[config.mk]
export PLATFORM = ihp-sg13g2
export DESIGN_NAME = base2exp
export DESIGN_NICKNAME = d
export VERILOG_FILES = /design/src/rtl/base2exp.sv
export SDC_FILE = /design/constraint.sdc
export NUM_CORES = 1
export LEC_CHECK = 0
export BUFFER_PORTS_ARGS = -buffer_cell sg13g2_buf_2
export CAP_MARGIN = 0
export CORE_MARGIN = 22
export CORE_UTILIZATION = 36
export DETAILED_ROUTE_END_ITERATION = 16
export PLACE_DENSITY_LB_ADDON = 0.1
export SETUP_SLACK_MARGIN = 0.2
export SLEW_MARGIN = 20
export SYNTH_ARGS = -nofsm -noshare
export SYNTH_HDL_FRONTEND = slang
export SYNTH_SLANG_ARGS = --single-unit
[constraint.sdc]
create_clock -name clk -period 4.8 [get_ports clk]
set_input_delay 0.48 -clock clk [delete_from_list [all_inputs] [get_ports clk]]
set_output_delay 0.48 -clock clk [all_outputs]
set_load 0.01 [all_outputs]
[src/rtl/base2exp.sv]
// Sequential 2^x for an unsigned fixed-point exponent: one fraction bit per CALC cycle, then a shift.
// Define BASE2EXP_SATURATE_EN to clamp results that exceed 32 bits and flag overflow_o.
module base2exp #(
    parameter int FRAC_BITS = 4
) (
    input  logic                 clk,
    input  logic                 rst,
    input  logic [FRAC_BITS+4:0] log_i,
    input  logic                 valid_i,
    output logic                 ready_o,
    output logic [31:0]          number_o,
    output logic                 overflow_o,
    output logic                 valid_o,
    input  logic                 ready_i
);
    localparam logic [16:0] M_ONE  = 17'd65536;
    localparam logic [3:0]  LAST_K = 4'(FRAC_BITS - 1);

    typedef enum logic [1:0] {
        S_IDLE,
        S_CALC,
        S_SHIFT,
        S_DONE
    } state_t;

    // round(2^(2^-k) * 65536), the Q1.16 factor for fraction bit k (MSB is k=1)
    function automatic logic [16:0] calc_const(input logic [3:0] k);
        case (k)
            4'd1:    return 17'd92682;
            4'd2:    return 17'd77936;
            4'd3:    return 17'd71468;
            4'd4:    return 17'd68438;
            4'd5:    return 17'd66971;
            4'd6:    return 17'd66250;
            4'd7:    return 17'd65892;
            4'd8:    return 17'd65714;
            default: return M_ONE;
        endcase
    endfunction

    function automatic logic [16:0] mant_step(input logic [16:0] m, input logic [3:0] k);
        return 17'((34'(m) * 34'(calc_const(k))) >> 16);
    endfunction

`ifdef BASE2EXP_SATURATE_EN
    function automatic logic [32:0] scale_sat(input logic [16:0] m, input logic [4:0] e);
        logic [47:0] r;
        r = (48'(m) << e) >> 16;
        if (r[47:32] != 16'd0) return {1'b1, 32'hFFFF_FFFF};
        return {1'b0, r[31:0]};
    endfunction
`else
    function automatic logic [31:0] scale_wrap(input logic [16:0] m, input logic [4:0] e);
        return 32'((48'(m) << e) >> 16);
    endfunction
`endif

    state_t               state_q, state_d;
    logic [3:0]           cnt_q, cnt_d;
    logic [4:0]           exp_q, exp_d;
    logic [FRAC_BITS-1:0] frac_q, frac_d;
    logic [16:0]          m_q, m_d;
    logic [31:0]          number_q, number_d;
    logic                 valid_q, valid_d;
    logic                 ready_q, ready_d;
`ifdef BASE2EXP_SATURATE_EN
    logic                 overflow_q, overflow_d;
`endif

    always_comb begin
        state_d  = state_q;
        cnt_d    = cnt_q;
        exp_d    = exp_q;
        frac_d   = frac_q;
        m_d      = m_q;
        number_d = number_q;
        valid_d  = valid_q;
        ready_d  = ready_q;
`ifdef BASE2EXP_SATURATE_EN
        overflow_d = overflow_q;
`endif
        case (state_q)
            S_IDLE: begin
                if (valid_i) begin
                    exp_d   = log_i[FRAC_BITS+4:FRAC_BITS];
                    frac_d  = log_i[FRAC_BITS-1:0];
                    m_d     = M_ONE;
                    cnt_d   = 4'd0;
                    ready_d = 1'b0;
                    state_d = S_CALC;
                end
            end
            S_CALC: begin
                // The step runs every cycle so latency never depends on the fraction value.
                if (frac_q[FRAC_BITS-1]) m_d = mant_step(m_q, cnt_q + 4'd1);
                frac_d = frac_q << 1;
                cnt_d  = cnt_q + 4'd1;
                if (cnt_q == LAST_K) state_d = S_SHIFT;
            end
            S_SHIFT: begin
`ifdef BASE2EXP_SATURATE_EN
                {overflow_d, number_d} = scale_sat(m_q, exp_q);
`else
                number_d = scale_wrap(m_q, exp_q);
`endif
                valid_d = 1'b1;
                state_d = S_DONE;
            end
            S_DONE: begin
                if (ready_i) begin
                    valid_d = 1'b0;
                    ready_d = 1'b1;
                    state_d = S_IDLE;
                end
            end
            default: state_d = S_IDLE;
        endcase
    end

    always_ff @(posedge clk) begin
        if (rst) begin
            state_q  <= S_IDLE;
            cnt_q    <= 4'd0;
            m_q      <= M_ONE;
            number_q <= 32'd0;
            valid_q  <= 1'b0;
            ready_q  <= 1'b1;
`ifdef BASE2EXP_SATURATE_EN
            overflow_q <= 1'b0;
`endif
        end else begin
            state_q  <= state_d;
            cnt_q    <= cnt_d;
            m_q      <= m_d;
            number_q <= number_d;
            valid_q  <= valid_d;
            ready_q  <= ready_d;
`ifdef BASE2EXP_SATURATE_EN
            overflow_q <= overflow_d;
`endif
        end
    end

    // Operand registers are only read after an accept, so they carry no reset.
    always_ff @(posedge clk) begin
        exp_q  <= exp_d;
        frac_q <= frac_d;
    end

    assign ready_o  = ready_q;
    assign valid_o  = valid_q;
    assign number_o = number_q;
`ifdef BASE2EXP_SATURATE_EN
    assign overflow_o = overflow_q;
`else
    assign overflow_o = 1'b0;
`endif

endmodule

[ihp-sg13g2_excerpts/config.mk]
# Excerpt of ihp-sg13g2/config.mk
# The design's config.mk overrides what is set with ?=.
export DONT_USE_CELLS += \
sg13g2_lgcp_1 \
sg13g2_sighold \
sg13g2_slgcp_1 \
sg13g2_dfrbp_2
export IO_PLACER_V ?= Metal2
export IO_PLACER_H ?= Metal3
export CORE_MARGIN ?= 17.5
export PLACE_DENSITY ?= 0.65
export MIN_ROUTING_LAYER    ?= Metal2
export MAX_ROUTING_LAYER    ?= Metal5
[ihp-sg13g2_excerpts/tech.lef]
# Excerpt of ihp-sg13g2/lef/sg13g2_tech.lef
LAYER Metal2
  TYPE ROUTING ;
  DIRECTION VERTICAL ;
  PITCH 0.48 ;
  WIDTH 0.20 ;
END Metal2
LAYER Metal3
  TYPE ROUTING ;
  DIRECTION HORIZONTAL ;
  PITCH 0.42 ;
  WIDTH 0.20 ;
END Metal3
LAYER Metal4
  TYPE ROUTING ;
  DIRECTION VERTICAL ;
  PITCH 0.48 ;
  WIDTH 0.20 ;
END Metal4
LAYER Metal5
  TYPE ROUTING ;
  DIRECTION HORIZONTAL ;
  PITCH 0.42 ;
  WIDTH 0.20 ;
END Metal5
# Excerpt of ihp-sg13g2/lef/sg13g2_stdcell.lef
SITE CoreSite
  CLASS CORE ;
  SIZE 0.48 BY 3.78 ;
END CoreSite
[ihp-sg13g2_excerpts/setRC.tcl]
# Excerpt of ihp-sg13g2/setRC.tcl
# kohm/um and pF/um, for estimates until the routed wires are extracted.
set_layer_rc -layer Metal2 -resistance 2.53519E-03 -capacitance 1.69121E-04
set_layer_rc -layer Metal3 -resistance 1.54329E-03 -capacitance 1.82832E-04
set_layer_rc -layer Metal4 -resistance 6.31424E-04 -capacitance 1.66454E-04
set_layer_rc -layer Metal5 -resistance 6.84051E-04 -capacitance 8.57431E-05
set_wire_rc -signal -resistance 2.07259E-03 -capacitance 1.73072E-04
set_wire_rc -clock -resistance 2.48603E-03 -capacitance 1.44812E-04
[ihp-sg13g2_excerpts/cells.lib]
/* An excerpt, not the whole library; the values are those that the flow read. It holds, for a
   selection of cell families, the type with the most total area after synthesis of the first run.
   It also covers part of the worst setup path after synthesis of the first run. Delay tables are
   given for some arcs of that path, cut to the rows and columns near its slews and loads. Where
   several tables fit an arc's edges, the slowest sets its delay; tables that set no delay on this
   path are left out. Further tables are examples, with their first few index points only.
   Everything else is left out. */
/* ihp-sg13g2/lib/sg13g2_stdcell_typ_1p20V_25C.lib */
library (sg13g2_stdcell_typ_1p20V_25C) {
  delay_model : table_lookup;
  capacitive_load_unit (1,pf);
  leakage_power_unit : "1pW";
  time_unit : "1ns";
  voltage_unit : "1V";
  input_threshold_pct_fall : 50;
  input_threshold_pct_rise : 50;
  nom_temperature : 25;
  nom_voltage : 1.2;
  output_threshold_pct_fall : 50;
  output_threshold_pct_rise : 50;
  slew_lower_threshold_pct_fall : 20;
  slew_lower_threshold_pct_rise : 20;
  slew_upper_threshold_pct_fall : 80;
  slew_upper_threshold_pct_rise : 80;
  operating_conditions (sg13g2_stdcell_typ_1p20V_25C) {
    process : 1;
    temperature : 25;
    voltage : 1.2;
  }
  power_lut_template (POWER_7x7ds1) {
    variable_1 : input_transition_time;
    variable_2 : total_output_net_capacitance;
  }
  lu_table_template (TIMING_DELAY_7x7ds1) {
    variable_1 : input_net_transition;
    variable_2 : total_output_net_capacitance;
  }
  cell (sg13g2_a221oi_1) {
    area : 14.5152;
    pin (Y) {
      direction : "output";
      function : "!((A1*A2)+(B1*B2)+C1)";
      timing () {
        related_pin : "B2";
        timing_sense : negative_unate;
        timing_type : combinational;
        when : "(A1 * !A2 * B1 * !C1)";
        cell_rise (TIMING_DELAY_7x7ds1) {
          index_1 ("0.0186, 0.0966, 0.174");
          index_2 ("0.001, 0.0234");
          values ( \
            "0.107336, 0.3069", \
            "0.136267, 0.33759", \
            "0.157489, 0.364341" \
          );
        }
      }
    }
    pin (A1) {
      direction : "input";
      capacitance : 0.00296655;
      rise_capacitance : 0.00294125;
      fall_capacitance : 0.00299185;
    }
    pin (A2) {
      direction : "input";
      capacitance : 0.00300247;
      rise_capacitance : 0.00305076;
      fall_capacitance : 0.00295419;
    }
    pin (B1) {
      direction : "input";
      capacitance : 0.00292453;
      rise_capacitance : 0.00291621;
      fall_capacitance : 0.00293285;
    }
    pin (B2) {
      direction : "input";
      capacitance : 0.00302059;
      rise_capacitance : 0.00308525;
      fall_capacitance : 0.00295594;
    }
    pin (C1) {
      direction : "input";
      capacitance : 0.0028559;
      rise_capacitance : 0.00293337;
      fall_capacitance : 0.00277843;
    }
  }
  cell (sg13g2_buf_4) {
    area : 14.5152;
    pin (X) {
      direction : "output";
      function : "A";
      timing () {
        related_pin : "A";
        timing_sense : positive_unate;
        timing_type : combinational;
        cell_fall (TIMING_DELAY_7x7ds1) {
          index_1 ("0.0186, 0.0966");
          index_2 ("0.001, 0.0936");
          values ( \
            "0.0624446, 0.126646", \
            "0.0998451, 0.165055" \
          );
        }
      }
    }
    pin (A) {
      direction : "input";
      capacitance : 0.00370215;
      rise_capacitance : 0.0038592;
      fall_capacitance : 0.00354511;
    }
  }
  cell (sg13g2_dfrbpq_1) {
    area : 48.9888;
    cell_leakage_power : 510.516;
    pin (Q) {
      direction : "output";
      function : "IQ";
      timing () {
        related_pin : "CLK";
        timing_sense : non_unate;
        timing_type : rising_edge;
        cell_fall (TIMING_DELAY_7x7ds1) {
          index_1 ("0.0186, 0.0966");
          index_2 ("0.001, 0.0234");
          values ( \
            "0.154285, 0.209118", \
            "0.191894, 0.246853" \
          );
        }
      }
    }
    pin (CLK) {
      direction : "input";
      capacitance : 0.00276968;
      rise_capacitance : 0.00296935;
      fall_capacitance : 0.00253673;
    }
    pin (D) {
      direction : "input";
      capacitance : 0.00141962;
      rise_capacitance : 0.00140953;
      fall_capacitance : 0.00142972;
    }
    pin (RESET_B) {
      direction : "input";
      capacitance : 0.00508666;
      rise_capacitance : 0.00509659;
      fall_capacitance : 0.00507838;
    }
    ff (IQ,IQN) {
      clear : "RESET_B'";
      clocked_on : "CLK";
      next_state : "D";
    }
  }
  cell (sg13g2_mux2_1) {
    area : 18.144;
    pin (X) {
      direction : "output";
      function : "(!S*A0)+(S*A1)";
      timing () {
        related_pin : "S";
        timing_sense : negative_unate;
        timing_type : combinational;
        when : "(A0 * !A1)";
        cell_fall (TIMING_DELAY_7x7ds1) {
          index_1 ("0.0186, 0.0966, 0.174, 0.3294");
          index_2 ("0.001, 0.0234");
          values ( \
            "0.138607, 0.204684", \
            "0.171992, 0.237997", \
            "0.193266, 0.259153", \
            "0.223782, 0.289763" \
          );
        }
      }
    }
    pin (A0) {
      direction : "input";
      capacitance : 0.00278055;
      rise_capacitance : 0.00282301;
      fall_capacitance : 0.00273808;
    }
    pin (A1) {
      direction : "input";
      capacitance : 0.00288461;
      rise_capacitance : 0.0029269;
      fall_capacitance : 0.00284232;
    }
    pin (S) {
      direction : "input";
      capacitance : 0.00505031;
      rise_capacitance : 0.00509659;
      fall_capacitance : 0.00500403;
    }
  }
  cell (sg13g2_nand2_1) {
    area : 7.2576;
    cell_leakage_power : 81.2456;
    pin (Y) {
      direction : "output";
      function : "!(A*B)";
    }
    pin (A) {
      direction : "input";
      capacitance : 0.00288593;
      rise_capacitance : 0.00292764;
      fall_capacitance : 0.00284422;
    }
    pin (B) {
      direction : "input";
      capacitance : 0.00297812;
      rise_capacitance : 0.00309603;
      fall_capacitance : 0.0028602;
    }
  }
  cell (sg13g2_nor2_1) {
    area : 7.2576;
    cell_leakage_power : 82.9235;
    pin (Y) {
      direction : "output";
      function : "!(A+B)";
    }
    pin (A) {
      direction : "input";
      capacitance : 0.00304068;
      rise_capacitance : 0.00301218;
      fall_capacitance : 0.00306918;
    }
    pin (B) {
      direction : "input";
      capacitance : 0.00291906;
      rise_capacitance : 0.00299277;
      fall_capacitance : 0.00284534;
    }
  }
  cell (sg13g2_o21ai_1) {
    area : 9.072;
    cell_leakage_power : 126.64;
    pin (Y) {
      direction : "output";
      function : "!((A1+A2)*B1)";
      timing () {
        related_pin : "A2";
        timing_sense : negative_unate;
        timing_type : combinational;
        cell_rise (TIMING_DELAY_7x7ds1) {
          index_1 ("0.0186, 0.0966");
          index_2 ("0.001, 0.0234");
          values ( \
            "0.0584838, 0.216364", \
            "0.0878974, 0.251992" \
          );
        }
      }
      internal_power () {
        related_pin : "B1";
        rise_power (POWER_7x7ds1) {
          index_1 ("0.0186, 0.0966");
          index_2 ("0.001, 0.0234");
          values ( \
            "0.00172614, 0.00224959", \
            "0.00156982, 0.00200902" \
          );
        }
      }
    }
    pin (A1) {
      direction : "input";
      capacitance : 0.00337155;
      rise_capacitance : 0.00346418;
      fall_capacitance : 0.00327892;
    }
    pin (A2) {
      direction : "input";
      capacitance : 0.0033406;
      rise_capacitance : 0.00352754;
      fall_capacitance : 0.00315366;
    }
    pin (B1) {
      direction : "input";
      capacitance : 0.00320963;
      rise_capacitance : 0.00329962;
      fall_capacitance : 0.00311964;
    }
  }
  cell (sg13g2_or2_1) {
    area : 9.072;
    pin (X) {
      direction : "output";
      function : "(A+B)";
      timing () {
        related_pin : "A";
        timing_sense : positive_unate;
        timing_type : combinational;
        cell_fall (TIMING_DELAY_7x7ds1) {
          index_1 ("0.0186, 0.0966, 0.174");
          index_2 ("0.001, 0.0234");
          values ( \
            "0.0927283, 0.157376", \
            "0.122088, 0.187558", \
            "0.142595, 0.209748" \
          );
        }
      }
    }
    pin (A) {
      direction : "input";
      capacitance : 0.00246875;
      rise_capacitance : 0.0024593;
      fall_capacitance : 0.00247819;
    }
    pin (B) {
      direction : "input";
      capacitance : 0.00229712;
      rise_capacitance : 0.00234896;
      fall_capacitance : 0.00224527;
    }
  }
  cell (sg13g2_xnor2_1) {
    area : 14.5152;
    cell_leakage_power : 194.767;
    pin (Y) {
      direction : "output";
      function : "!(A^B)";
      internal_power () {
        related_pin : "B";
        rise_power (POWER_7x7ds1) {
          index_1 ("0.0186, 0.0966");
          index_2 ("0.001, 0.0234");
          values ( \
            "0.00795466, 0.0079216", \
            "0.00761747, 0.00777512" \
          );
        }
      }
    }
    pin (A) {
      direction : "input";
      capacitance : 0.00562179;
      rise_capacitance : 0.00565498;
      fall_capacitance : 0.0055886;
    }
    pin (B) {
      direction : "input";
      capacitance : 0.00508831;
      rise_capacitance : 0.00510961;
      fall_capacitance : 0.00506701;
    }
  }
  cell (sg13g2_xor2_1) {
    area : 14.5152;
    pin (X) {
      direction : "output";
      function : "(A^B)";
      timing () {
        related_pin : "B";
        timing_sense : positive_unate;
        timing_type : combinational;
        when : "!A";
        cell_rise (TIMING_DELAY_7x7ds1) {
          index_1 ("0.0186, 0.0966");
          index_2 ("0.001, 0.0234, 0.039");
          values ( \
            "0.0748588, 0.203347, 0.292217", \
            "0.106176, 0.236836, 0.326459" \
          );
        }
      }
    }
    pin (A) {
      direction : "input";
      capacitance : 0.00574527;
      rise_capacitance : 0.00581365;
      fall_capacitance : 0.00567688;
    }
    pin (B) {
      direction : "input";
      capacitance : 0.00513561;
      rise_capacitance : 0.00521677;
      fall_capacitance : 0.00505445;
    }
  }
}
### Use of the excerpt's cells after synthesis of the first run

Instances and area:

| cell | number | total area (um2) |
|---|---|---|
| xnor2_1 | 249 | 3614.3 |
| o21ai_1 | 366 | 3320.4 |
| dfrbpq_1 | 66 | 3233.3 |
| nand2_1 | 324 | 2351.5 |
| nor2_1 | 319 | 2315.2 |
| mux2_1 | 79 | 1433.4 |
| xor2_1 | 95 | 1378.9 |
| a221oi_1 | 70 | 1016.1 |
| buf_4 | 45 | 653.2 |
| or2_1 | 67 | 607.8 |
| other types (32) | 1620 | 16396.8 |
| all cells | 3300 | 36320.7 |

### Slew, load and delay along the worst setup path after synthesis of the first run

OpenSTA, ideal clock, no wires.

| launch | value |
|---|---|
| path type | register to register |
| clock arrival at the launching flip-flop | 0.0000 ns |

Arcs:

| cell | pins | transitions | input transition (ns) | load (pF) | arc delay (ns) | arrival at the output (ns) |
|---|---|---|---|---|---|---|
| dfrbpq_1 | CLK->Q | rise->fall | 0.0000 | 0.0168 | 0.1839 | 0.1839 |
| buf_16 | A->X | fall->fall | 0.0597 | 0.0313 | 0.0881 | 0.2720 |
| buf_16 | A->X | fall->fall | 0.0232 | 0.0491 | 0.0739 | 0.3458 |
| buf_16 | A->X | fall->fall | 0.0253 | 0.0419 | 0.0736 | 0.4194 |
| buf_16 | A->X | fall->fall | 0.0240 | 0.0353 | 0.0718 | 0.4912 |
| buf_8 | A->X | fall->fall | 0.0228 | 0.0516 | 0.0828 | 0.5741 |
| buf_16 | A->X | fall->fall | 0.0348 | 0.0421 | 0.0782 | 0.6522 |
| nand2b_1 | A_N->Y | fall->fall | 0.0244 | 0.0055 | 0.0844 | 0.7367 |
| a21o_1 | A2->X | fall->fall | 0.0490 | 0.0030 | 0.1184 | 0.8550 |
| a221oi_1 | B2->Y | fall->rise | 0.0277 | 0.0109 | 0.1991 | 1.0541 |
| mux2_1 | S->X | rise->fall | 0.2040 | 0.0028 | 0.2044 | 1.2585 |
| a221oi_1 | C1->Y | fall->rise | 0.0356 | 0.0058 | 0.1031 | 1.3616 |
| [... 8 more ...] | -- | -- | -- | -- | -- | -- |
| buf_2 | A->X | rise->rise | 0.0574 | 0.0302 | 0.1197 | 2.3502 |
| xor2_1 | B->X | rise->rise | 0.0725 | 0.0031 | 0.1086 | 2.4588 |
| a221oi_1 | B2->Y | rise->fall | 0.0649 | 0.0036 | 0.0790 | 2.5378 |
| buf_4 | A->X | fall->fall | 0.0696 | 0.0146 | 0.0965 | 2.6343 |
| or2_1 | A->X | fall->fall | 0.0280 | 0.0032 | 0.1025 | 2.7368 |
| o21ai_1 | A2->Y | fall->rise | 0.0286 | 0.0089 | 0.1181 | 2.8548 |
| a21oi_2 | B1->Y | rise->fall | 0.1238 | 0.0108 | 0.0622 | 2.9170 |
| a221oi_1 | B2->Y | fall->rise | 0.0724 | 0.0109 | 0.2163 | 3.1333 |
| nand2b_2 | B->Y | rise->fall | 0.2053 | 0.0060 | 0.0802 | 3.2135 |
| a21oi_2 | A2->Y | fall->rise | 0.0603 | 0.0103 | 0.0937 | 3.3072 |
| mux2_1 | S->X | rise->fall | 0.0771 | 0.0028 | 0.1689 | 3.4761 |
| a221oi_1 | C1->Y | fall->rise | 0.0350 | 0.0014 | 0.0699 | 3.5460 |

| end of the path | value |
|---|---|
| data arrival time | 3.5460 ns |
| required time | 4.6618 ns |
| slack | 1.1158 ns |

==> out/metrics.cfg, run 1 <==
[run_status]
status = complete, but fails checks
violations = fanout limit

[timing]
max_freq_mhz = 225.6
fin_worst_skew_ns = 0.01404
drv_fanout = 1
setup_tns_ns = 0
tightest_slew_ns = 0.6173
worst_slack_ns = 0.3672
max_slew_margin_pct = 75.38
setup_viol = 0
maxSlewViolCount = 0
rsz0062_at_grt = no
fin_crit_sh_pct = 92.35
fin_crit_ns = 4.433
hold_viol = 0

[floorplanning]
start_util_pct = 36.49
num_rows = 83
die_area_sq_mm = 0.1308
coreArea_sq_mm = 0.09954
chipHeight_um = 361.7
die_w_um = 361.7
io_pins = 48
tap_cells = 0

[power_and_ir_drop]
total_power_mw = 5.225
irDropWorstVdd_uv = 10400
p_leak_nw = 3945
powerDensity_mw_per_mm2 = 138.7

[routing]
routedWlPerCell_um = 36.62
drc = 0
drtIter0Drc = 2048
num_vias = 24821
viasPerCell = 7.053
wl_um = 128900
detail-route-antenna-nets = 0
first_pass_iters = 5

[synth]
synth_area_sq_mm = 0.03633
synth_cells = 3300
ys_seq_area_share_pct = 8.902
ys.warnings.count = 1
synth_area_leader_cell = xnor2_1
syn_avg_cell_area_sq_um = 11.01
synth_area_leaders = xnor2_1, o21ai_1, dfrbpq_1
synth_top_area_share_pct = 9.951
ys_seq_elements = 66
ys_types = 42

[final_layout]
finalNonFillerCells = 3519
layout-drive-gt1-share_pct = 7.701
syn_to_final_growth_pct = 3.681
fin_util_pct = 37.84
diodes = 0
final_nets = 3520

[grt]
grt_pass1_vias = 23284
gr-usage-all-layers_pct = 12.27
grt_pass1_wl_um = 181600
antenna_found_initial = 1
gr-total-overflow = 0
grt_max_degree = 17

[placed_design]
gp_congestion = 0.5728
dp_hpwl_um = 108000
dp.cells = 3392
numPortBuffers = 46
dp_slack_ns = -0.05193

[cts]
clk_pin_slew_ns = 0.03
cts_root_buf = buf_16
ctsHoldBuffers = 0
worstSkewPairLatency_ns = 0.22
clockBufferDepth = 2
cts_max_level = 4
cts_sinks = 66
cts_tree = done
numCtsBuffers = 17

[min_path]
hp-class = flop to flop

[critical_path]
arrival_ns = 4.50
criticalPathCategory = flop to flop
startpoint_type = flop
endpoint_kind = flop
required_ns = 4.87
worst-path-max-fanout = 7

[flow_run]
drv_cap = 0

==> cell families (layout without fill, tap and decap cells) <==
group	after synthesis	in the layout	synth area share, %
AO/OA/AOI/OAI	903	903	25.31
flip-flops	66	66	8.902
XOR/XNOR	344	344	13.75
other	2	67	0.03996
buffers and inverters	491	645	13.99
AND/OR/NAND/NOR	1413	1413	33.85
multiplexers	81	81	4.156
==> worst max-delay path: stages (launching register included) <==
cell,delay [ns]
dfrbpq_1,0.23
buf_2,0.15
buf_1,0.20
buf_1,0.19
and2_2,0.27
and2_1,0.15
a21oi_1,0.07
a21o_1,0.18
xor2_1,0.27
and2_1,0.19
xor2_1,0.13
mux2_1,0.21
xor2_1,0.12
xnor2_1,0.19
a22oi_1,0.13
nor2_1,0.15
buf_1,0.14
o21ai_1,0.07
a21o_1,0.13
o21ai_1,0.17
a21oi_2,0.10
a221oi_1,0.15
buf_2,0.13
buf_1,0.11
nand2b_2,0.07
a21oi_2,0.12
mux2_1,0.19
a221oi_1,0.08
==> path summary, 6_finish.rpt <==
check,start,end,slack [ns],depth (start not counted)
worst max-delay path,cnt_q[0],m_q[16],0.37,27
worst min-delay path,number_o[6],number_o[6],0.31,2
worst max register to register,cnt_q[0],m_q[16],0.37,27
worst min register to register,number_o[6],number_o[6],0.31,2
==> report_power, final <==
group | internal, mW | switching (mW) | total, mW
clock network | 0.519 | 0.244 | 0.767
logic | 1.46 | 2.16 | 3.62
registers | 0.786 | 0.0475 | 0.834
==> state kept, by name, summed over array words and instances, names as in the netlist <==
register,flops
state_q,2
m_q,17
ready_o,1
valid_o,1
cnt_q,4
frac_q,4
number_o,32
exp_q,5
==> through the flow <==
step,instance area (sq um),hold slack (ns)
2_1_floorplan,36800,0.2796
3_3_place_gp,35600,0.2956
3_5_place_dp,35600,0.3052
4_1_cts,36470,0.3126
5_1_grt,37660,0.3325
6_report,37660,0.3066
==> layer usage <==
metal	vias up	GRT usage (%)	wire [um]
Metal5	-	0.1661	1296
Metal4	108	0.6128	9056
Metal3	1365	22.30	63450
Metal2	11714	26.34	55050
Metal1	11634	-	-
==> cell usage in the layout, fill, tap and decap left out, drive strengths merged <==
cell / instances
or4: 4
nand2b: 103
a21oi: 234
buf: 555
o21ai: 366
nor2b: 86
and4: 5
nand3: 134
and2: 123
nand4: 34
a221oi: 70
nand3b: 29
xor2: 95
dfrbpq: 66
tiehi: 66
nor3: 87
inv: 90
and3: 34
nor4: 29
or2: 67
tielo: 1
mux2: 79
nor2: 321
xnor2: 249
nand2: 330
a22oi: 142
mux4: 2
or3: 27
a21o: 91
==> cells in the mapped netlist (all sizes together) <==
library cell and number:
buf 415, o21ai 366, nand2 330, nor2 321
xnor2 249, a21oi 234, a22oi 142, nand3 134
and2 123, nand2b 103, xor2 95, a21o 91
nor3 87, nor2b 86, mux2 79, inv 76
a221oi 70, or2 67, dfrbpq 66, and3 34
nand4 34, nand3b 29, nor4 29, or3 27
and4 5, or4 4, mux4 2, tiehi 1
tielo 1
==> timing repair <==
action | in CTS | in global routing
setup endpoints to repair | 2 | 12
pin swaps | 2 | 61
setup buffers | 2 | 94
resized for setup | 2 | 84
==> layout make-up <==
type,instances,area (sq um)
Fill cell,6935,61880
Multi-Input combinational cell,2741,28140
Timing Repair Buffer,538,4521
Sequential cell,66,3246
Clock buffer,17,771.1
Tie cell,67,486.3
Inverter,76,422.8
Clock inverter,14,76.20
(Power assumes the default switching activity.)
==> run 2, diff against run 1 <==
--- a/config.mk
+++ b/config.mk
@@ -10,7 +10,7 @@
 export CORE_MARGIN = 22
 export CORE_UTILIZATION = 36
 export DETAILED_ROUTE_END_ITERATION = 16
-export PLACE_DENSITY_LB_ADDON = 0.1
+export PLACE_DENSITY = 0.59
 export SETUP_SLACK_MARGIN = 0.2
 export SLEW_MARGIN = 20
 export SYNTH_ARGS = -nofsm -noshare
==> run 2 against run 1 <==
The run still ends with fanout limit unresolved. Critical path depth decreased by 3. Power down 4.1%. Sequential share of layout area up 0.21 points. Sequential cell count unchanged. Cell count down 2.2%. Hold slack got worse by 0.0032 ns. Clock skew down 0.0051 ns. Sequential power fell by 1%. Routed wire length shrank 14%. First-iteration DRC count increased by 5.1%. Non-clock buffer count shrank 79. Clock-buffer cell count unchanged. Critical endpoint unchanged.
==> out/metrics.cfg, run 2 (same netlist as run 1, synthesis figures left out) <==
[floorplanning]
start_util_pct = 36.49  ; unchanged
num_rows = 83  ; unchanged
io_pins = 48  ; unchanged
coreArea_sq_mm = 0.09954  ; unchanged
die_w_um = 361.7  ; unchanged
die_area_sq_mm = 0.1308  ; unchanged
tap_cells = 0  ; unchanged
chipHeight_um = 361.7  ; unchanged

[routing]
num_vias = 24384  ; was 24821
routedWlPerCell_um = 32.25  ; was 36.62 um
wl_um = 111000  ; was 128900 um
drtIter0Drc = 2152  ; was 2048
first_pass_iters = 5  ; unchanged
drc = 0  ; unchanged
detail-route-antenna-nets = 0  ; unchanged
viasPerCell = 7.088  ; was 7.053

[final_layout]
syn_to_final_growth_pct = 0.8691  ; was 3.681%
final_cell_mix = o21ai_1, buf_1, nand2_1  ; was buf_1, o21ai_1, nand2_1
nFillCells = 6876  ; was 6935
fin_util_pct = 36.81  ; was 37.84%
final_common_cell = o21ai_1  ; was buf_1
diodes = 0  ; unchanged
largest_register_ffs = 32  ; unchanged
finalNonFillerCells = 3440  ; was 3519
final_nets = 3441  ; was 3520
layout-drive-gt1-share_pct = 5.145  ; was 7.701%

[cts]
cts_sinks = 66  ; unchanged
worstSkewPairLatency_ns = 0.23  ; was 0.22 ns
cts_max_level = 4  ; unchanged
numCtsBuffers = 17  ; unchanged
ctsHoldBuffers = 0  ; unchanged
clk_pin_slew_ns = 0.03  ; about the same
cts_tree = done  ; unchanged
cts_root_buf = buf_16  ; unchanged
clockBufferDepth = 2  ; unchanged

[run_status]
status = complete, but fails checks  ; unchanged
violations = fanout limit  ; unchanged

[power_and_ir_drop]
net-switching-power_mw = 2.353  ; was 2.451 mW
clkPwrFrac_pct = 15.7  ; was 14.7%
comb_power_share_pct = 67.8  ; was 69.4%
internal_power_mw = 2.653  ; was 2.770 mW
pwr-share-seq_pct = 16.5  ; was 16.0%
powerDensity_mw_per_mm2 = 136.7  ; was 138.7 mW/mm^2
sw_frac_of_total_pct = 46.97  ; was 46.91%
p_leak_nw = 4005  ; was 3945 nW
irDropWorstVdd_uv = 3797  ; was 10400 uV

[critical_path]
startpoint_type = flop  ; unchanged
endpoint_kind = flop  ; unchanged
critPathBufInv = 2  ; was 6
crit_path_max_incr_delay_ns = 0.38  ; was 0.27 ns
worst-path-max-fanout = 8  ; was 7
path_cells = buf_1 > nand2b_1 > buf_2 > nand4_1 > nand3_1 > xnor2_1 > xnor2_1 > xor2_1 > a21oi_1 > o21ai_1 > a22oi_1 > o21ai_1 > a21oi_1 > or3_1 > o21ai_1 > a21oi_1 > a21o_1 > o21ai_1 > a21oi_2 > a221oi_1 > nand2b_2 > a21oi_2 > mux2_1 > a221oi_1
required_ns = 4.88  ; was 4.87 ns
criticalPathCategory = flop to flop  ; unchanged
cp_top_family = compound AO/OA/AOI/OAI gates  ; unchanged
arrival_ns = 4.45  ; was 4.50 ns
critPathLaunch = cnt_q[1]  ; was cnt_q[0]
crit_path_top_delay_cell = nand2b_1  ; was and2_2
r2r-start = cnt_q[1]  ; was cnt_q[0]
cp_common_cell = o21ai_1  ; was buf_1

[timing]
fin_crit_ns = 4.372  ; was 4.433 ns
maxSlewViolCount = 0  ; unchanged
drv_fanout = 1  ; unchanged
max_slew_margin_pct = 58.32  ; was 75.38%
hold_viol = 0  ; unchanged
setup_viol = 0  ; unchanged
fin_crit_sh_pct = 91.07  ; was 92.35%
fin_worst_skew_ns = 0.008894  ; was 0.01404 ns
max_freq_mhz = 228.8  ; was 225.6 MHz
tightest_slew_ns = 1.045  ; was 0.6173 ns
rsz0062_at_grt = no  ; unchanged
setup_tns_ns = 0  ; unchanged

[min_path]
hold_start = number_o[6]  ; unchanged
hp-class = flop to flop  ; unchanged

[grt]
antenna_found_initial = 0  ; was 1
gr-usage-all-layers_pct = 10.66  ; was 12.27%
grt_pass1_wl_um = 161800  ; was 181600 um
grt_pass1_vias = 22722  ; was 23284
grt_max_degree = 17  ; unchanged
gr-total-overflow = 0  ; unchanged

[placed_design]
gp_congestion = 0.6067  ; was 0.5728
dp_hpwl_um = 91720  ; was 108000 um
numPortBuffers = 46  ; unchanged
dp.cells = 3336  ; was 3392

[flow_run]
drv_cap = 0  ; unchanged

## run 2: changes by cell type in the layout (fill, tap and decap cells not counted), sizes merged
cell,before,now
buf,555,476
## run 2: power by group through the flow
| stage | registers [mW] | clock network (mW) | logic (mW) |
|---|---|---|---|
| 4_1_cts | 0.824 | 0.794 | 3.19 |
| 3_3_place_gp | 0.831 | 0 | 3.15 |
| 3_5_place_dp | 0.831 | 0 | 3.17 |
| 5_1_grt | 0.829 | 0.819 | 3.66 |
| 6_report | 0.826 | 0.784 | 3.40 |
| 2_1_floorplan | 0.796 | 0 | 2.65 |
## run 2: final timing paths
| kind | endpoint | slack, ns | depth (start not counted) |
|---|---|---|---|
| max | m_q[16] | 0.43 | 24 |
| min | number_o[6] | 0.30 | 2 |
| min reg2reg | number_o[6] | 0.30 | 2 |
| max reg2reg | m_q[16] | 0.43 | 24 |
## run 2: cell type report
type	instances	area [sq um]	share of cell area (%)
repair buffers	459	3574	9.755
inverters	76	420.9	1.149
tie cells	67	486.3	1.327
flip-flops and latches	66	3233	8.824
multi-input cells	2741	28080	76.63
clock buffers	17	771.1	2.104
clock inverters	14	76.20	0.2080
## run 2: tightest hold or removal path, stage by stage, from the launching register on
cell and delay, ns:
dfrbpq_1 0.17, a21oi_1 0.06, nor2_1 0.03
## run 2: metal layers
layer | track usage [%] | routed length, um
Metal4 | 1.484 | 13130
Metal5 | 0.3737 | 1759
Metal2 | 23.64 | 45650
Metal3 | 17.77 | 50420
## run 2: stage by stage
stage	hold WS [ns]	power (mW)	setup WS, ns	area (sq um)
floorplan	0.2796	3.443	1.116	36800
global placement	0.2985	3.984	0.2453	35060
detailed placement	0.2970	4.002	0.2087	35060
CTS	0.3052	4.806	0.2330	35920
global route	0.3152	5.312	0.1444	36640
finish	0.3034	5.010	0.4284	36640
## run 2: what timing repair did
item	CTS	global route
resized for setup	1	25
gates cloned	0	0
pin swaps	1	46
setup buffers	1	72
endpoints found under the setup margin	2	14
==> run 3, diff against run 2 <==
--- a/config.mk
+++ b/config.mk
@@ -5,10 +5,12 @@
 export SDC_FILE = /design/constraint.sdc
 export NUM_CORES = 1
 export LEC_CHECK = 0
+export ABC_AREA = 1
 export BUFFER_PORTS_ARGS = -buffer_cell sg13g2_buf_2
 export CAP_MARGIN = 0
 export CORE_MARGIN = 22
 export CORE_UTILIZATION = 36
+export CTS_BUF_LIST = sg13g2_buf_16
 export DETAILED_ROUTE_END_ITERATION = 16
 export PLACE_DENSITY = 0.59
 export SETUP_SLACK_MARGIN = 0.2
==> run 3 against run 2 <==
The run still ends with fanout limit unresolved. Combinational power decreased by 42%. Sequential share of layout area is 2.2 points higher. Die area decreased by 20%. Power down 29%. Area after synthesis decreased by 23%. Sequential power increased by 2%. Register-to-register slack better by 0.13 ns. Critical path type unchanged. Largest power group unchanged. Highest routed layer unchanged.
==> out/metrics.cfg, run 3 <==
[critical_path]
criticalPathCategory = flop to flop  ; unchanged
endpoint_kind = flop  ; unchanged
arrival_ns = 4.33  ; was 4.45 ns
cp_num_cells = 29  ; was 24
required_ns = 4.89  ; was 4.88 ns
worst-path-max-fanout = 7  ; was 8
crit_path_top_delay_cell = buf_1  ; was nand2b_1
critPathBufInv = 3  ; was 2
cp_common_cell = xor2_1  ; was o21ai_1
cp_top_family = simple AND/OR/NAND/NOR gates  ; was compound AO/OA/AOI/OAI gates
r2r_slack_ns = 0.56  ; was 0.43 ns
r2r_cells = 29  ; was 24
crit_path_max_incr_delay_ns = 0.25  ; was 0.38 ns
startpoint_type = flop  ; unchanged

[grt]
grt_pass1_vias = 16816  ; was 22722
grt_pass1_wl_um = 101100  ; was 161800 um
grtUsagemetal3_pct = 13.78  ; was 17.77%
gr-usage-all-layers_pct = 8.117  ; was 10.66%
gr-total-overflow = 0  ; unchanged
grt_max_degree = 17  ; unchanged
gr-usage-metal2_pct = 19.16  ; was 23.64%
metal4_usage_pct = 0.04946  ; was 1.484%
antenna_found_initial = 0  ; unchanged
grt-busiest-layer = Metal2  ; unchanged

[power_and_ir_drop]
powerDensity_mw_per_mm2 = 121.1  ; was 136.7 mW/mm^2
net-switching-power_mw = 1.505  ; was 2.353 mW
irDropWorstVdd_uv = 11000  ; was 3797 uV
p_leak_nw = 3036  ; was 4005 nW
clkPwrFrac_pct = 20.8  ; was 15.7%
total_power_mw = 3.553  ; was 5.010 mW
pwr-share-seq_pct = 23.7  ; was 16.5%
internal_power_mw = 2.044  ; was 2.653 mW
comb_power_share_pct = 55.4  ; was 67.8%
sw_frac_of_total_pct = 42.37  ; was 46.97%

[timing]
fin_crit_sh_pct = 88.33  ; was 91.07%
setup_tns_ns = 0  ; unchanged
hold_viol = 0  ; unchanged
setup_viol = 0  ; unchanged
whs_ns = 0.2863  ; was 0.3034 ns
max_slew_margin_pct = 83.61  ; was 58.32%
tightest_slew_ns = 0.4110  ; was 1.045 ns
max_freq_mhz = 235.9  ; was 228.8 MHz
worst_slack_ns = 0.5602  ; was 0.4284 ns
fin_crit_ns = 4.240  ; was 4.372 ns
rsz0062_at_grt = no  ; unchanged
fin_worst_skew_ns = 0.005874  ; was 0.008894 ns
maxSlewViolCount = 0  ; unchanged
drv_fanout = 1  ; unchanged

[final_layout]
final_cell_mix = nand2_1, inv_1, nand3_1  ; was o21ai_1, buf_1, nand2_1
layout-drive-gt1-share_pct = 6.906  ; was 5.145%
finish.instance_area_sq_mm = 0.02934  ; was 0.03664 sq mm
nFillCells = 5354  ; was 6876
diodes = 0  ; unchanged
final_nets = 2984  ; was 3441
final_common_cell = nand2_1  ; was o21ai_1
largest_register_ffs = 32  ; unchanged
syn_to_final_growth_pct = 4.282  ; was 0.8691%

[synth]
syn_avg_cell_area_sq_um = 9.841  ; was 11.01 sq um
synth.top_cells.by_count = nand2_1, inv_1, nand3_1  ; was o21ai_1, nand2_1, nor2_1
synth_area_leader_cell = nand2_1  ; was xnor2_1
ys.warnings.count = 1  ; unchanged
ys_seq_elements = 66  ; unchanged
synth_area_sq_mm = 0.02813  ; was 0.03633 sq mm
synth_flop_cell = dfrbpq_1  ; unchanged
ys_types = 37  ; was 42
yosysMostFrequentCell = nand2_1  ; was o21ai_1
ys_seq_area_share_pct = 11.49  ; was 8.902%
synth_area_leaders = nand2_1, dfrbpq_1, xnor2_1  ; was xnor2_1, o21ai_1, dfrbpq_1
synth_top_area_share_pct = 19.12  ; was 9.951%
synth_cells = 2859  ; was 3300

[min_path]
hold_depth = 2  ; unchanged
hp-class = flop to flop  ; unchanged

[routing]
wl_metal3_um = 29920  ; was 50420 um
route.metal4.wl_um = 2652  ; was 13130 um
detail-route-antenna-nets = 0  ; unchanged
drtIter0Drc = 818  ; was 2152
first_pass_iters = 5  ; unchanged
drc = 0  ; unchanged
wl_um = 65230  ; was 111000 um
num_vias = 17253  ; was 24384
routedWlPerCell_um = 21.87  ; was 32.25 um
viasPerCell = 5.784  ; was 7.088
drt-metal2-wl_um = 32620  ; was 45650 um

[cts]
clk_pin_slew_ns = 0.03  ; about the same
ctsHoldBuffers = 0  ; unchanged
cts_sinks = 66  ; unchanged
numCtsBuffers = 17  ; unchanged
worstSkewPairLatency_ns = 0.22  ; was 0.23 ns
cts_root_buf = buf_16  ; unchanged
cts_max_level = 4  ; unchanged
clockBufferDepth = 2  ; unchanged
cts_tree = done  ; unchanged

[placed_design]
placed_cell_area_sq_mm = 0.02839  ; was 0.03506 sq mm
dp_slack_ns = 0.4764  ; was 0.2087 ns
gp_congestion = 0.5160  ; was 0.6067
dp_hpwl_um = 55800  ; was 91720 um
numPortBuffers = 46  ; unchanged

[floorplanning]
start_util_pct = 36.50  ; was 36.49%
io_pins = 48  ; unchanged
die_w_um = 323.6  ; was 361.7 um
die_area_sq_mm = 0.1047  ; was 0.1308 sq mm
tap_cells = 0  ; unchanged
num_rows = 73  ; was 83
chipHeight_um = 323.6  ; was 361.7 um
coreArea_sq_mm = 0.07709  ; was 0.09954 sq mm

[flow_run]
drv_cap = 0  ; unchanged

[run_status]
status = complete, but fails checks  ; unchanged
violations = fanout limit  ; unchanged

-- run 3: through the flow --
stage               cells  util, %
finish               2983    38.06
global route         2983    38.06
CTS                  2976    37.93
detailed placement   2945    36.83
global placement     2945    36.83
floorplan            2924        -
-- run 3: worst paths after layout --
kind              startpoint        end
setup / recovery    cnt_q[3]    m_q[13]
hold / removal     frac_q[0]  frac_q[0]
setup reg to reg    cnt_q[3]    m_q[13]
hold reg to reg    frac_q[0]  frac_q[0]
-- run 3: kinds of logic (layout without fill, tap and decap cells) --
kind of cell           count (synthesis)  count (layout)  synth area share (%)
AND/OR/NAND/NOR                     1608            1608                 46.31
buffers and inverters                452             511                 11.36
AO/OA/AOI/OAI                        392             392                 13.28
XOR/XNOR                             337             337                 17.39
flip-flops                            66              66                 11.49
other                                  2              67               0.05159
multiplexers                           2               2                0.1290
-- run 3: worst reg2reg max path, delay by kind of cell (launching register included) --
kind                   cells  stage delay [ns]
AO/OA/AOI/OAI              2             0.21
AND/OR/NAND/NOR           16             1.80
flip-flops                 1             0.23
buffers and inverters      3             0.55
XOR/XNOR                   8             1.33
-- run 3: final cells by class --
type | count | area, sq um | area share, %
Multi-Input combinational cell | 2339 | 21700 | 73.96
Inverter | 318 | 1765 | 6.017
Tie cell | 67 | 486.3 | 1.657
Clock buffer | 17 | 771.1 | 2.628
Sequential cell | 66 | 3233 | 11.02
Timing Repair Buffer | 162 | 1308 | 4.459
Clock inverter | 14 | 76.20 | 0.2597
-- run 3: layer usage --
layer	vias up	share of wire [%]
Metal1	9140	-
Metal2	7773	50
Metal3	329	46
Metal4	11	4.1
Metal5	-	0.060
-- run 3: repair_timing --
action | CTS | global route
setup buffers | 0 | 7
setup endpoints to repair | 0 | 12
resized for setup | 0 | 4
-- run 3: power by group through the flow --
stage	combinational (mW)	clock, mW	sequential (mW)
4_1_cts	1.91	0.744	0.843
6_report	1.97	0.740	0.843
2_1_floorplan	1.54	0	0.826
5_1_grt	2.19	0.770	0.848
3_3_place_gp	1.89	0	0.848
3_5_place_dp	1.90	0	0.848
